===== config.mk =====
export PLATFORM = ihp-sg13g2
export DESIGN_NAME = alu_sequencer
export DESIGN_NICKNAME = d
export VERILOG_FILES = /design/src/rtl/alu_sequencer_pkg.sv /design/src/rtl/alu_sequencer_regfile.sv /design/src/rtl/alu_sequencer.sv
export SDC_FILE = /design/constraint.sdc
export NUM_CORES = 1
export LEC_CHECK = 0
export BUFFER_PORTS_ARGS = -buffer_cell sg13g2_buf_2
export CAP_MARGIN = 5
export CELL_PAD_IN_SITES_DETAIL_PLACEMENT = 1
export CELL_PAD_IN_SITES_GLOBAL_PLACEMENT = 2
export CORE_ASPECT_RATIO = 1.5
export CORE_MARGIN = 20
export CORE_UTILIZATION = 40
export CTS_BUF_LIST = sg13g2_buf_2
export DETAILED_ROUTE_END_ITERATION = 12
export PLACE_DENSITY = 0.86
export SLEW_MARGIN = 20
export SYNTH_ARGS = -nofsm -noshare
export SYNTH_HDL_FRONTEND = slang
export SYNTH_HIERARCHICAL = 1
export SYNTH_SLANG_ARGS = --single-unit

===== constraint.sdc =====
create_clock -name clk -period 3.2 [get_ports clk]
set_input_delay 0.32 -clock clk [delete_from_list [all_inputs] [get_ports clk]]
set_output_delay 0.32 -clock clk [all_outputs]
set_load 0.005 [all_outputs]

===== src/rtl/alu_sequencer_pkg.sv =====
// Shared opcodes, FSM encoding and default widths for the ALU sequencer.
// The opcode map follows the downstream ALU, except that 111 means LDI.
package alu_sequencer_pkg;

   localparam int DATA_W_DEF = 8;
   localparam int REG_AW_DEF = 2;

   localparam logic [2:0] OP_NOP  = 3'b000;
   localparam logic [2:0] OP_ADD  = 3'b001;
   localparam logic [2:0] OP_SUB  = 3'b010;
   localparam logic [2:0] OP_AND  = 3'b011;
   localparam logic [2:0] OP_OR   = 3'b100;
   localparam logic [2:0] OP_NOTA = 3'b101;
   localparam logic [2:0] OP_NOTB = 3'b110;
   localparam logic [2:0] OP_LDI  = 3'b111;

   typedef enum logic [1:0] {
      ST_IDLE = 2'd0,
      ST_READ = 2'd1,
      ST_EXEC = 2'd2,
      ST_WB   = 2'd3
   } state_t;

   function automatic logic op_writes_reg(input logic [2:0] op);
      return op != OP_NOP;
   endfunction

endpackage


===== src/rtl/alu_sequencer_regfile.sv =====
// Register file for the sequencer: two async read ports, an async debug port,
// one synchronous write port, cleared by the asynchronous active-low reset.
module seq_regfile #(
   parameter int DATA_W = 8,
   parameter int REG_AW = 2
) (
   input  logic              clk,
   input  logic              rst_n,
   input  logic              i_we,
   input  logic [REG_AW-1:0] i_waddr,
   input  logic [DATA_W-1:0] i_wdata,
   input  logic [REG_AW-1:0] i_ra_addr,
   output logic [DATA_W-1:0] o_ra_data,
   input  logic [REG_AW-1:0] i_rb_addr,
   output logic [DATA_W-1:0] o_rb_data,
   input  logic [REG_AW-1:0] i_dbg_addr,
   output logic [DATA_W-1:0] o_dbg_data
);

   localparam int DEPTH = 1 << REG_AW;

   logic [DATA_W-1:0] r_mem [DEPTH];

   always_ff @(posedge clk or negedge rst_n) begin
      if (!rst_n) begin
         for (int i = 0; i < DEPTH; i++) begin
            r_mem[i] <= '0;
         end
      end else if (i_we) begin
         r_mem[i_waddr] <= i_wdata;
      end
   end

   // Reads see the pre-write contents during the write cycle.
   assign o_ra_data  = r_mem[i_ra_addr];
   assign o_rb_data  = r_mem[i_rb_addr];
   assign o_dbg_data = r_mem[i_dbg_addr];

endmodule


===== src/rtl/alu_sequencer.sv =====
// Four-state control stage feeding an external combinational ALU: accept an
// instruction, read operands, capture the result, write back and report it.
module alu_sequencer
   import alu_sequencer_pkg::*;
#(
   parameter int DATA_W = DATA_W_DEF,
   parameter int REG_AW = REG_AW_DEF
) (
   input  logic              clk,
   input  logic              rst_n,
   input  logic              instr_valid,
   output logic              instr_ready,
   input  logic [2:0]        instr_op,
   input  logic [REG_AW-1:0] instr_rd,
   input  logic [REG_AW-1:0] instr_rs1,
   input  logic [REG_AW-1:0] instr_rs2,
   input  logic [DATA_W-1:0] instr_imm,
   output logic [DATA_W-1:0] alu_a,
   output logic [DATA_W-1:0] alu_b,
   output logic [2:0]        alu_opcode,
   input  logic [DATA_W-1:0] alu_result,
   output logic              res_valid,
   output logic [DATA_W-1:0] res_data,
   output logic [REG_AW-1:0] res_rd,
   output logic              res_zero,
   input  logic [REG_AW-1:0] dbg_addr,
   output logic [DATA_W-1:0] dbg_data,
   output logic [1:0]        dbg_state
);

   // Handshake: an instruction transfers on a rising edge where instr_valid
   // and instr_ready are both high; instr_ready is high only in IDLE, and
   // instr_* is ignored at every other time.

   state_t            r_state;
   logic [2:0]        r_op;
   logic [REG_AW-1:0] r_rd;
   logic [REG_AW-1:0] r_rs1;
   logic [REG_AW-1:0] r_rs2;
   logic [DATA_W-1:0] r_imm;
   logic [DATA_W-1:0] r_result;
   logic [DATA_W-1:0] r_alu_a;
   logic [DATA_W-1:0] r_alu_b;
   logic [2:0]        r_alu_opcode;
   logic              r_res_valid;
   logic [DATA_W-1:0] r_res_data;
   logic [REG_AW-1:0] r_res_rd;
   logic              r_res_zero;

   logic              w_accept;
   logic              w_we;
   logic [DATA_W-1:0] w_rdata_a;
   logic [DATA_W-1:0] w_rdata_b;
   logic [DATA_W-1:0] w_result;

   assign instr_ready = rst_n && (r_state == ST_IDLE);
   assign w_accept    = instr_valid && instr_ready;
   assign w_we        = (r_state == ST_WB) && op_writes_reg(r_op);

   // LDI bypasses the ALU; NOP always retires zero regardless of the ALU.
   assign w_result = (r_op == OP_LDI) ? r_imm :
                     (r_op == OP_NOP) ? '0    : alu_result;

   seq_regfile #(
      .DATA_W (DATA_W),
      .REG_AW (REG_AW)
   ) u_regfile (
      .clk        (clk),
      .rst_n      (rst_n),
      .i_we       (w_we),
      .i_waddr    (r_rd),
      .i_wdata    (r_result),
      .i_ra_addr  (r_rs1),
      .o_ra_data  (w_rdata_a),
      .i_rb_addr  (r_rs2),
      .o_rb_data  (w_rdata_b),
      .i_dbg_addr (dbg_addr),
      .o_dbg_data (dbg_data)
   );

   always_ff @(posedge clk or negedge rst_n) begin
      if (!rst_n) begin
         r_state      <= ST_IDLE;
         r_op         <= '0;
         r_rd         <= '0;
         r_rs1        <= '0;
         r_rs2        <= '0;
         r_imm        <= '0;
         r_result     <= '0;
         r_alu_a      <= '0;
         r_alu_b      <= '0;
         r_alu_opcode <= '0;
         r_res_valid  <= 1'b0;
         r_res_data   <= '0;
         r_res_rd     <= '0;
         r_res_zero   <= 1'b0;
      end else begin
         case (r_state)
            ST_IDLE: begin
               if (w_accept) begin
                  r_op    <= instr_op;
                  r_rd    <= instr_rd;
                  r_rs1   <= instr_rs1;
                  r_rs2   <= instr_rs2;
                  r_imm   <= instr_imm;
                  r_state <= ST_READ;
               end
            end
            ST_READ: begin
               // LDI drives 111, which the ALU treats as zero.
               r_alu_a      <= w_rdata_a;
               r_alu_b      <= w_rdata_b;
               r_alu_opcode <= r_op;
               r_state      <= ST_EXEC;
            end
            ST_EXEC: begin
               r_result    <= w_result;
               r_res_valid <= 1'b1;
               r_res_data  <= w_result;
               r_res_rd    <= r_rd;
               r_res_zero  <= (w_result == '0);
               r_state     <= ST_WB;
            end
            ST_WB: begin
               r_res_valid <= 1'b0;
               r_res_zero  <= 1'b0;
               r_state     <= ST_IDLE;
            end
            default: r_state <= ST_IDLE;
         endcase
      end
   end

   assign alu_a      = r_alu_a;
   assign alu_b      = r_alu_b;
   assign alu_opcode = r_alu_opcode;
   assign res_valid  = r_res_valid;
   assign res_data   = r_res_data;
   assign res_rd     = r_res_rd;
   assign res_zero   = r_res_zero;
   assign dbg_state  = r_state;

endmodule


## Word level (Yosys, flattened, before mapping)

Cells that the tools add are included.

| storage, ports and cells | value |
|---|---|
| register bits after elaboration | 82 |
| input port bits | 30 |
| output and inout port bits | 42 |
| logic and storage cells | 59 |

| cells by class | value |
|---|---|
| magnitude comparators | 5 |
| equality and inequality tests | 5 |
| multiplexer cells | 18 |
| bitwise logic cells | 4 |
| reduce and logical (&&, ||, !) cells | 10 |

Operators by type and width:

| cell | number |
|---|---|
| two-way mux 8 bit | 9 |
| binary-select mux 8 bit (select 2 bit) | 3 |
| bitwise mux 32 bit | 1 |
| demux 8 bit (select 2 bit) | 1 |
| greater-or-equal comparator 3 bit, second input constant | 4 |
| NOT 2 -> 3 bit | 4 |
| zero test 8 bit | 1 |
| one-hot mux 2 bit (4 select lines) | 1 |
| equality test 2 bit, second input constant | 2 |
| logical AND 1 bit | 4 |
| one-hot mux 1 bit (2 select lines) | 2 |
| equality test 3 bit, second input constant | 1 |
| zero test 3 bit | 1 |
| less-than comparator 3 x 1 -> 1 bit, second input constant | 1 |
| nonzero test 3 bit | 1 |
| equality test 2 x 1 -> 1 bit, second input constant | 1 |
| zero test 2 bit | 1 |
| two-way mux 2 bit | 1 |
| != test 2 bit, second input constant | 1 |
| AND reduction 2 bit | 1 |
| nonzero test 2 bit | 1 |

## Longest topological paths before layout

Gate-level depths: netlist (run 1).

| depth | value |
|---|---|
| word-level depth | 6 |
| depth in mapped cells | 6 |
| mapped depth without buffers | 5 |

## By module

Netlist (run 1), hierarchy kept.

Modules (own cells, without submodules):

| module | instances | cells an instance | area an instance (sq um) | seq. area each (sq um) |
|---|---|---|---|---|
| alu_sequencer | 1 | 164 | 3919.0 | 2449.4 |
| seq_regfile | 1 | 102 | 3197.0 | 1567.6 |

## Worst setup path after synthesis (run 1)

No wires, ideal clock.

| path | value |
|---|---|
| path kind | reg-to-reg |
| from | reg r_state[0] (netlist: dbg_state[0]) |
| to | reg u_regfile/r_mem[19] in the netlist's numbering |
| setup time | 122 ps |
| arrival | 1077 ps |
| data required time | 3078 ps |
| setup slack | 2001 ps |
| stages on the path, launching flop included | 6 |
| path buffers | 0 |
| period minus slack after synthesis | 1199 ps |
| cell sequence | dfrbpq_1 inv_1 nor3_1 inv_4 nor3_2 mux2_1 |

| on the way | value |
|---|---|
| longest elaborated chain between the ends | 2 |

Ends and longest elaborated chain:

| what | line | source |
|---|---|---|
| from (decl) | alu_sequencer.sv:35 | `state_t r_state;` |
| from (signal assigned) | alu_sequencer.sv:83 | `r_state <= ST_IDLE;` |
| from (signal assigned) | alu_sequencer.sv:106 | `r_state <= ST_READ;` |
| from (signal assigned) | alu_sequencer.sv:114 | `r_state <= ST_EXEC;` |
| equality test 2 bit | alu_sequencer.sv:58 | `assign w_we = (r_state == ST_WB) && op_writes_reg(r_op);` |
| logical AND 1 bit | alu_sequencer.sv:58 |  |
| named net w_we | alu_sequencer.sv:51 | `logic w_we;` |
| to (signal, indexed assignment) | alu_sequencer_regfile.sv:30 | `r_mem[i_waddr] <= i_wdata;` |
| to (decl) | alu_sequencer_regfile.sv:22 | `logic [DATA_W-1:0] r_mem [DEPTH];` |

The timed path passes the listed nets, and every way through them passes these cells.
A chain may end at the register's enable or synchronous reset.

## Worst setup path in the final report (run 1)

| path | value |
|---|---|
| from | reg r_state[1] (netlist: dbg_state[1]) |
| to | reg u_regfile/r_mem[5] in the netlist's numbering |

The elaborated chain is that of the path after synthesis.

==> summary.txt, run 1 <==
Status
  • Status: finished with violations
  • Failing checks: fanout limit

Clock network
  • Post-cts gate resize count: 0
  • Longest Clk Path Bufs: 2
  • Hold buffer count at cts: 0
  • Root Buffer: buf_2
  • TritonCTS clock tree: built
  • CTS Buf Count: 17
  • H-tree depth: 4
  • Reg clk slew, reported paths: 0.08 ns
  • Post-CTS setup repair buffer count: 0
  • Worst-skew pair later-pin latency: 0.35 ns
  • CTS sink cnt: 82

Timing
  • Unrepaired setup endpoints after global routing: false
  • Max Clock Skew: 0.0129 ns
  • Max-fanout violation count: 1
  • Final hold violation count: 0
  • Fin crit share: 0.485
  • Fmax: 644 MHz
  • Worst relative slew slack: 0.790
  • Max Slew Vio Count: 0
  • Final Setup Violations: 0
  • Final min period: 1.55 ns
  • Worst Tran Pin Value: 0.526 ns
  • Final TNS setup: 0 ns

Floorplan
  • Die height: 203 um
  • Die X: 149 um
  • Core area: 17200 um2
  • I/O pin cnt: 72
  • FP Rows: 42
  • Initial Util: 0.413
  • Die area: 30300 um2
  • Tap Cells: 0

Placement
  • Port buffer count: 71
  • DP Wirelength: 10900 um
  • RePlAce Congestion: 0.521

Drt
  • Metal3 WL: 5620 um
  • Initial DRC Count: 112
  • Routed vias/inst: 6.57
  • Routed vias: 2477
  • DR WL Metal4: 126 um
  • Antenna-violating nets left: 0
  • Wire length per cell: 37.3 um
  • Drt pass-1 iters: 4
  • WL final: 14000 um
  • Remaining DRCs: 0
  • Wl on Metal2: 8300 um

Global route
  • GRT overflow: 0
  • Antenna violations before repair: 0
  • Global-route wire length before repair: 21100 um
  • Vias in the first global route: 2728
  • Overall routing resource usage: 0.0654
  • Largest net degree at the start of global routing: 17

Critical path
  • Crit-path leading delay family: simple AND/OR/NAND/NOR gates
  • Worst path buffer plus inverter count: 1
  • Worst EP required: 3.42 ns
  • Critical Path Fanout Max: 8
  • Crit path launch type: flip-flop
  • Max incr delay on CP: 0.53 ns
  • Worst-path cell chain: inv_1, nor3_1, nand3_1, mux2_1
  • Type of the worst setup path: reg -> reg
  • Critical path endpoint category: flip-flop
  • Critical path arrival: 1.78 ns
  • Critical path's slowest cell: nand3_1

Yosys
  • Synthesized area: 7120 um2
  • Mapped Cells: 266
  • Area leader, netlist: dfrbpq_1
  • Count of cell types in the netlist: 27
  • Register area share after synthesis: 0.565
  • Syn_nets: 296
  • Synth area leaders: dfrbpq_1, mux2_1, mux4_1
  • Ys Warns: 4
  • Synthesized flop and latch total: 82
  • Share of the synthesized area in the top cell type: 0.565
  • Synthesized area per cell: 26.8 um2

Power and ir drop
  • Total power draw: 0.00380 W
  • Leak: 596 nW
  • PD cells: 478 nW/um2
  • Peak supply drop: 2.95 mV

Layout
  • Diode count: 0
  • Share of layout cells above drive strength 1: 0.257
  • Area growth, synth to finish: 11.8%
  • Nets: 395
  • Filler cells: 1072

Run
  • # Max-Cap Violations: 0

Worst hold path
  • Hold WC Path Type: in -> reg
[worst register-to-register path, stage delays in order (launching register included)]
cell,delay [ns]
dfrbpq_1,0.26
inv_1,0.13
nor3_1,0.28
nand3_1,0.53
mux2_1,0.23
[logic make-up after synthesis]
family                 share of synthesized area
DFF                                        0.565
muxes                                      0.311
AOI/OAI and AO/OA                         0.0428
and+or+nand+nor                           0.0400
buffers and inverters                     0.0421
[Yosys cell counts]
cell type and n:
a21o_1 2, a21oi_1 6, a221oi_1 5, a22oi_1 4, and3_1 2, and4_1 1
buf_1 4, buf_2 6, buf_4 1, buf_8 5, dfrbpq_1 82, inv_1 12
inv_2 1, inv_4 1, mux2_1 67, mux2_2 4, mux4_1 24, nand2_1 7
nand2b_1 2, nand3_1 5, nor2_1 4, nor2_2 1, nor2b_1 1, nor3_1 3
nor3_2 2, nor4_1 2, o21ai_1 12
[power by group]
part	internal, W	switching [W]
clock network	0.000117	0.000232
registers	0.00200	0.000251
logic	0.000745	0.000456
[state kept, by name (all words and copies together) (netlist names)]
signal / flops
r_rd: 2
res_rd: 2
r_op: 3
res_zero: 1
alu_opcode: 3
dbg_state: 2
alu_a: 8
res_valid: 1
r_rs1: 2
alu_b: 8
res_data: 8
r_rs2: 2
r_imm: 8
u_regfile/r_mem: 32
[area by class of cell]
type | count | area, um2 | share of cell area
Timing Repair Buffer | 96 | 826 | 0.104
Inverter | 14 | 83.5 | 0.0105
Sequential cell | 82 | 4020 | 0.505
Multi-Input combinational cell | 154 | 2800 | 0.352
Clock inverter | 14 | 76.2 | 0.00958
Clock buffer | 17 | 154 | 0.0194
[worst paths after layout]
| path | from | end | slack [ns] | cells past startpoint |
|---|---|---|---|---|
| worst max-delay path | dbg_state[1] | u_regfile/r_mem[5] | 1.65 | 4 |
| worst min-delay path | instr_imm[2] | r_imm[2] | 0.12 | 3 |
| worst max register to register | dbg_state[1] | u_regfile/r_mem[5] | 1.65 | 4 |
| worst min register to register | r_imm[1] | r_imm[1] | 0.32 | 2 |
| max in group asynchronous | rst_n | u_regfile/r_mem[11] | 2.18 | 4 |
| min in group asynchronous | rst_n | r_imm[4] | 0.21 | 1 |
[layout by cell type, fill, tap and decap left out]
| cell type | synthesis | layout |
|---|---|---|
| buf_2 | 6 | 88 |
| dfrbpq_1 | 82 | 82 |
| mux2_1 | 67 | 67 |
| inv_1 | 12 | 26 |
| buf_1 | 4 | 25 |
| mux4_1 | 24 | 24 |
| o21ai_1 | 12 | 12 |
| nand2_1 | 7 | 7 |
| a21oi_1 | 6 | 6 |
| nand3_1 | 5 | 5 |
| a221oi_1 | 5 | 5 |
| nor2_1 | 4 | 4 |
| mux2_2 | 4 | 4 |
| a22oi_1 | 4 | 4 |
| nor3_1 | 3 | 3 |
| and3_1 | 2 | 2 |
| nand2b_1 | 2 | 2 |
| a21o_1 | 2 | 2 |
| nor4_1 | 2 | 2 |
| nor3_2 | 2 | 2 |
| nor2_2 | 1 | 1 |
| and4_1 | 1 | 1 |
| nor2b_1 | 1 | 1 |
| inv_4 | 1 | 1 |
| inv_2 | 1 | 1 |
[stage by stage]
stage	instance area [um2]	setup slack, ns	hold WS, ns	std cells	utilization
floorplan	7120	2.00	0.279	266	-
global placement	7730	1.70	0.296	346	0.449
detailed placement	7730	1.64	0.302	346	0.449
CTS	7960	1.61	0.102	377	0.462
global route	7960	1.51	0.0695	377	0.462
finish	7960	1.65	0.122	377	0.462
[metal layers]
layer | up-vias | track usage | part of all wire
Metal5 | - | 0 | 0
Metal4 | 0 | 0 | 0.0090
Metal3 | 22 | 0.0923 | 0.40
Metal2 | 1152 | 0.178 | 0.59
Metal1 | 1303 | - | -
Note: power is estimated with default switching activity, not from simulation.
==> run 2, diff against run 1 <==
Clock period 3.2 ns to 1.5 ns, I/O delays scaled along.
==> summary.txt, run 2 (synthesis gave the netlist of run 1 again) <==
Drt
  • Wire length per cell: 35.0 um (-6.2%)
  • Remaining DRCs: 0 (unchanged)
  • Drt pass-1 iters: 4 (unchanged)
  • Initial DRC Count: 121 (+8.0%)
  • WL final: 14300 um (+1.8%)
  • Antenna-violating nets left: 0 (unchanged)
  • Routed vias/inst: 6.42 (-2.2%)
  • Routed vias: 2627 (+6.1%)

Timing
  • Worst relative slew slack: 0.830 (+0.0404)
  • Final Setup Violations: 0 (unchanged)
  • Slack of the critical path: 0.0993 ns (-1.55 ns)
  • Unrepaired setup endpoints after global routing: false
  • Final TNS setup: 0 ns (unchanged)
  • Final min period: 1.40 ns (-0.153 ns)
  • Worst Tran Pin Value: 0.425 ns (-0.101 ns)
  • Fin crit share: 0.934 (+0.448)
  • Final hold violation count: 0 (unchanged)
  • Max Clock Skew: 0.0108 ns (-0.00209 ns)
  • Fmax: 714 MHz (+11%)
  • Max Slew Vio Count: 0 (unchanged)
  • Worst hold slack: 0.0876 ns (-0.0344 ns)
  • Max-fanout violation count: 1 (unchanged)

Power and ir drop
  • Switching portion of total power: 0.248 (+0.00145)
  • Peak supply drop: 5.04 mV (+71%)
  • NetSw: 0.00204 W (+120%)
  • Pint: 0.00618 W (+120%)
  • Clock power share: 0.092 (about the same)
  • PD cells: 980 nW/um2 (+100%)
  • Comb power frac: 0.323 (+0.007)
  • Flop pwr share: 0.586 (-0.006)
  • Leak: 572 nW (-4.2%)

Clock network
  • Reg clk slew, reported paths: 0.07 ns (about the same)
  • CTS Buf Count: 17 (unchanged)
  • Worst-skew pair later-pin latency: 0.34 ns (about the same)
  • CTS sink cnt: 82 (unchanged)
  • Post-cts gate resize count: 0 (unchanged)
  • Root Buffer: buf_2
  • TritonCTS clock tree: built
  • Longest Clk Path Bufs: 2 (unchanged)
  • H-tree depth: 4 (unchanged)

Layout
  • Share of layout cells above drive strength 1: 0.257 (-0.000571)
  • Filler cells: 1066 (-0.56%)
  • Nets: 427 (+8.1%)
  • Number of flip-flops in the largest register: 32 (unchanged)
  • Most common cell after layout, fill and taps aside: buf_2
  • Most frequent cells in the layout: buf_2, dfrbpq_1, mux2_1
  • Area growth, synth to finish: 17.9%
  • Diode count: 0 (unchanged)
  • Biggest register: u_regfile/r_mem

Worst hold path
  • Hold WC Path Type: in -> reg
  • Hold Startpoint: alu_result[6]

Critical path
  • Critical path endpoint category: flip-flop
  • Worst EP required: 1.73 ns (-1.69 ns)
  • Crit path launch type: flip-flop
  • FF-to-FF End: u_regfile/r_mem[25]
  • Crit path to: u_regfile/r_mem[25]
  • Reg2Reg Launch Point: dbg_state[1]
  • Max incr delay on CP: 0.34 ns (-0.19 ns)
  • FF-to-FF path depth: 6 (+2)
  • Critical path's slowest cell: nor3_2
  • Register-to-Register Setup Slack: 0.1 ns (-1.55 ns)
  • Worst-path cell chain: inv_1, nor3_1, buf_1, inv_4, nor3_2, mux2_1
  • Critical path depth: 6 (+2)
  • Crit-path leading delay family: simple AND/OR/NAND/NOR gates
  • Type of the worst setup path: reg -> reg
  • Critical Path Start: dbg_state[1]
  • Critical Path Fanout Max: 8 (unchanged)
  • Critical path arrival: 1.63 ns (-0.15 ns)
  • Worst path buffer plus inverter count: 3 (+2)

Floorplan
  • I/O pin cnt: 72 (unchanged)
  • Die X: 149 um (unchanged)
  • FP Rows: 42 (unchanged)
  • Initial Util: 0.413 (unchanged)
  • Core area: 17200 um2 (unchanged)
  • Die area: 30300 um2 (unchanged)
  • Tap Cells: 0 (unchanged)
  • Die height: 203 um (unchanged)

Run
  • # Max-Cap Violations: 0 (unchanged)

Global route
  • GRT overflow: 0 (unchanged)
  • Global-route wire length before repair: 21800 um (+3.2%)
  • Largest net degree at the start of global routing: 17 (unchanged)
  • Overall routing resource usage: 0.0663 (+0.000960)
  • Antenna violations before repair: 0 (unchanged)
  • Vias in the first global route: 2935 (+7.6%)

Status
  • Failing checks: fanout limit
  • Status: finished with violations

Placement
  • DP Wirelength: 11100 um (+1.9%)
  • RePlAce Congestion: 0.524 (+0.71%)
  • Setup Slack @ Placement: 0.128 ns (-1.51 ns)
  • Port buffer count: 71 (unchanged)
==> run 2: cell types whose count changed in the layout (fill, tap and decap cells not counted) <==
cell,change
buf_1,+7
dlygate4sd3_1,+17
buf_8,+2
buf_4,+1
buf_2,+5
==> run 2: how the worst min path moves through the flow <==
stage	endpoint	slack (ns)	depth (start not counted)
after floorplan	alu_a[0]	0.25	0
final	res_data[6]	0.09	5
after detailed placement	r_imm[6]	0.30	2
after global placement	r_imm[1]	0.29	2
after CTS	res_data[6]	0.06	5
after global routing	res_data[7]	0.05	4
==> run 2: worst reg2reg max path: stages, from the launching register on <==
cell,delay [ns]
dfrbpq_1,0.26
inv_1,0.07
nor3_1,0.20
buf_1,0.14
inv_4,0.03
nor3_2,0.34
mux2_1,0.24
==> run 2: power by group through the flow <==
stage	clock network, W	logic, W	registers (W)
after global placement	0	0.00258	0.00483
after global routing	0.000854	0.00287	0.00491
after CTS	0.000778	0.00269	0.00483
after detailed placement	0	0.00265	0.00489
after floorplan	0	0.00190	0.00471
final	0.000753	0.00265	0.00482
==> run 2: metal layers <==
metal   GRT usage  part of all wire  wire (um)
Metal2      0.179              0.59       8450
Metal3     0.0950              0.40       5720
Metal4          0            0.0097        139
Metal5          0                 0          0
==> run 2: area by class of cell <==
class                           count  area, um2  area share
Multi-Input combinational cell    154       2800       0.334
Timing Repair Buffer              128       1260       0.150
Sequential cell                    82       4020       0.479
Clock inverter                     14       76.2     0.00908
Clock buffer                       17        154      0.0184
Inverter                           14       83.5     0.00995
==> run 2: timing repair <==
action	CTS	global route
setup buffers	0	2
hold buffers	17	0
hold endpoints to repair	17	0
endpoints found under the setup margin	0	1
==> run 2: per-stage QoR <==
step / cell area (um2) / utilization / instances / total power [W]
floorplan: 7120 / - / 266 / 0.00662
global placement: 7870 / 0.457 / 359 / 0.00742
detailed placement: 7870 / 0.457 / 359 / 0.00754
CTS: 8370 / 0.486 / 407 / 0.00830
global route: 8390 / 0.487 / 409 / 0.00863
finish: 8390 / 0.487 / 409 / 0.00822
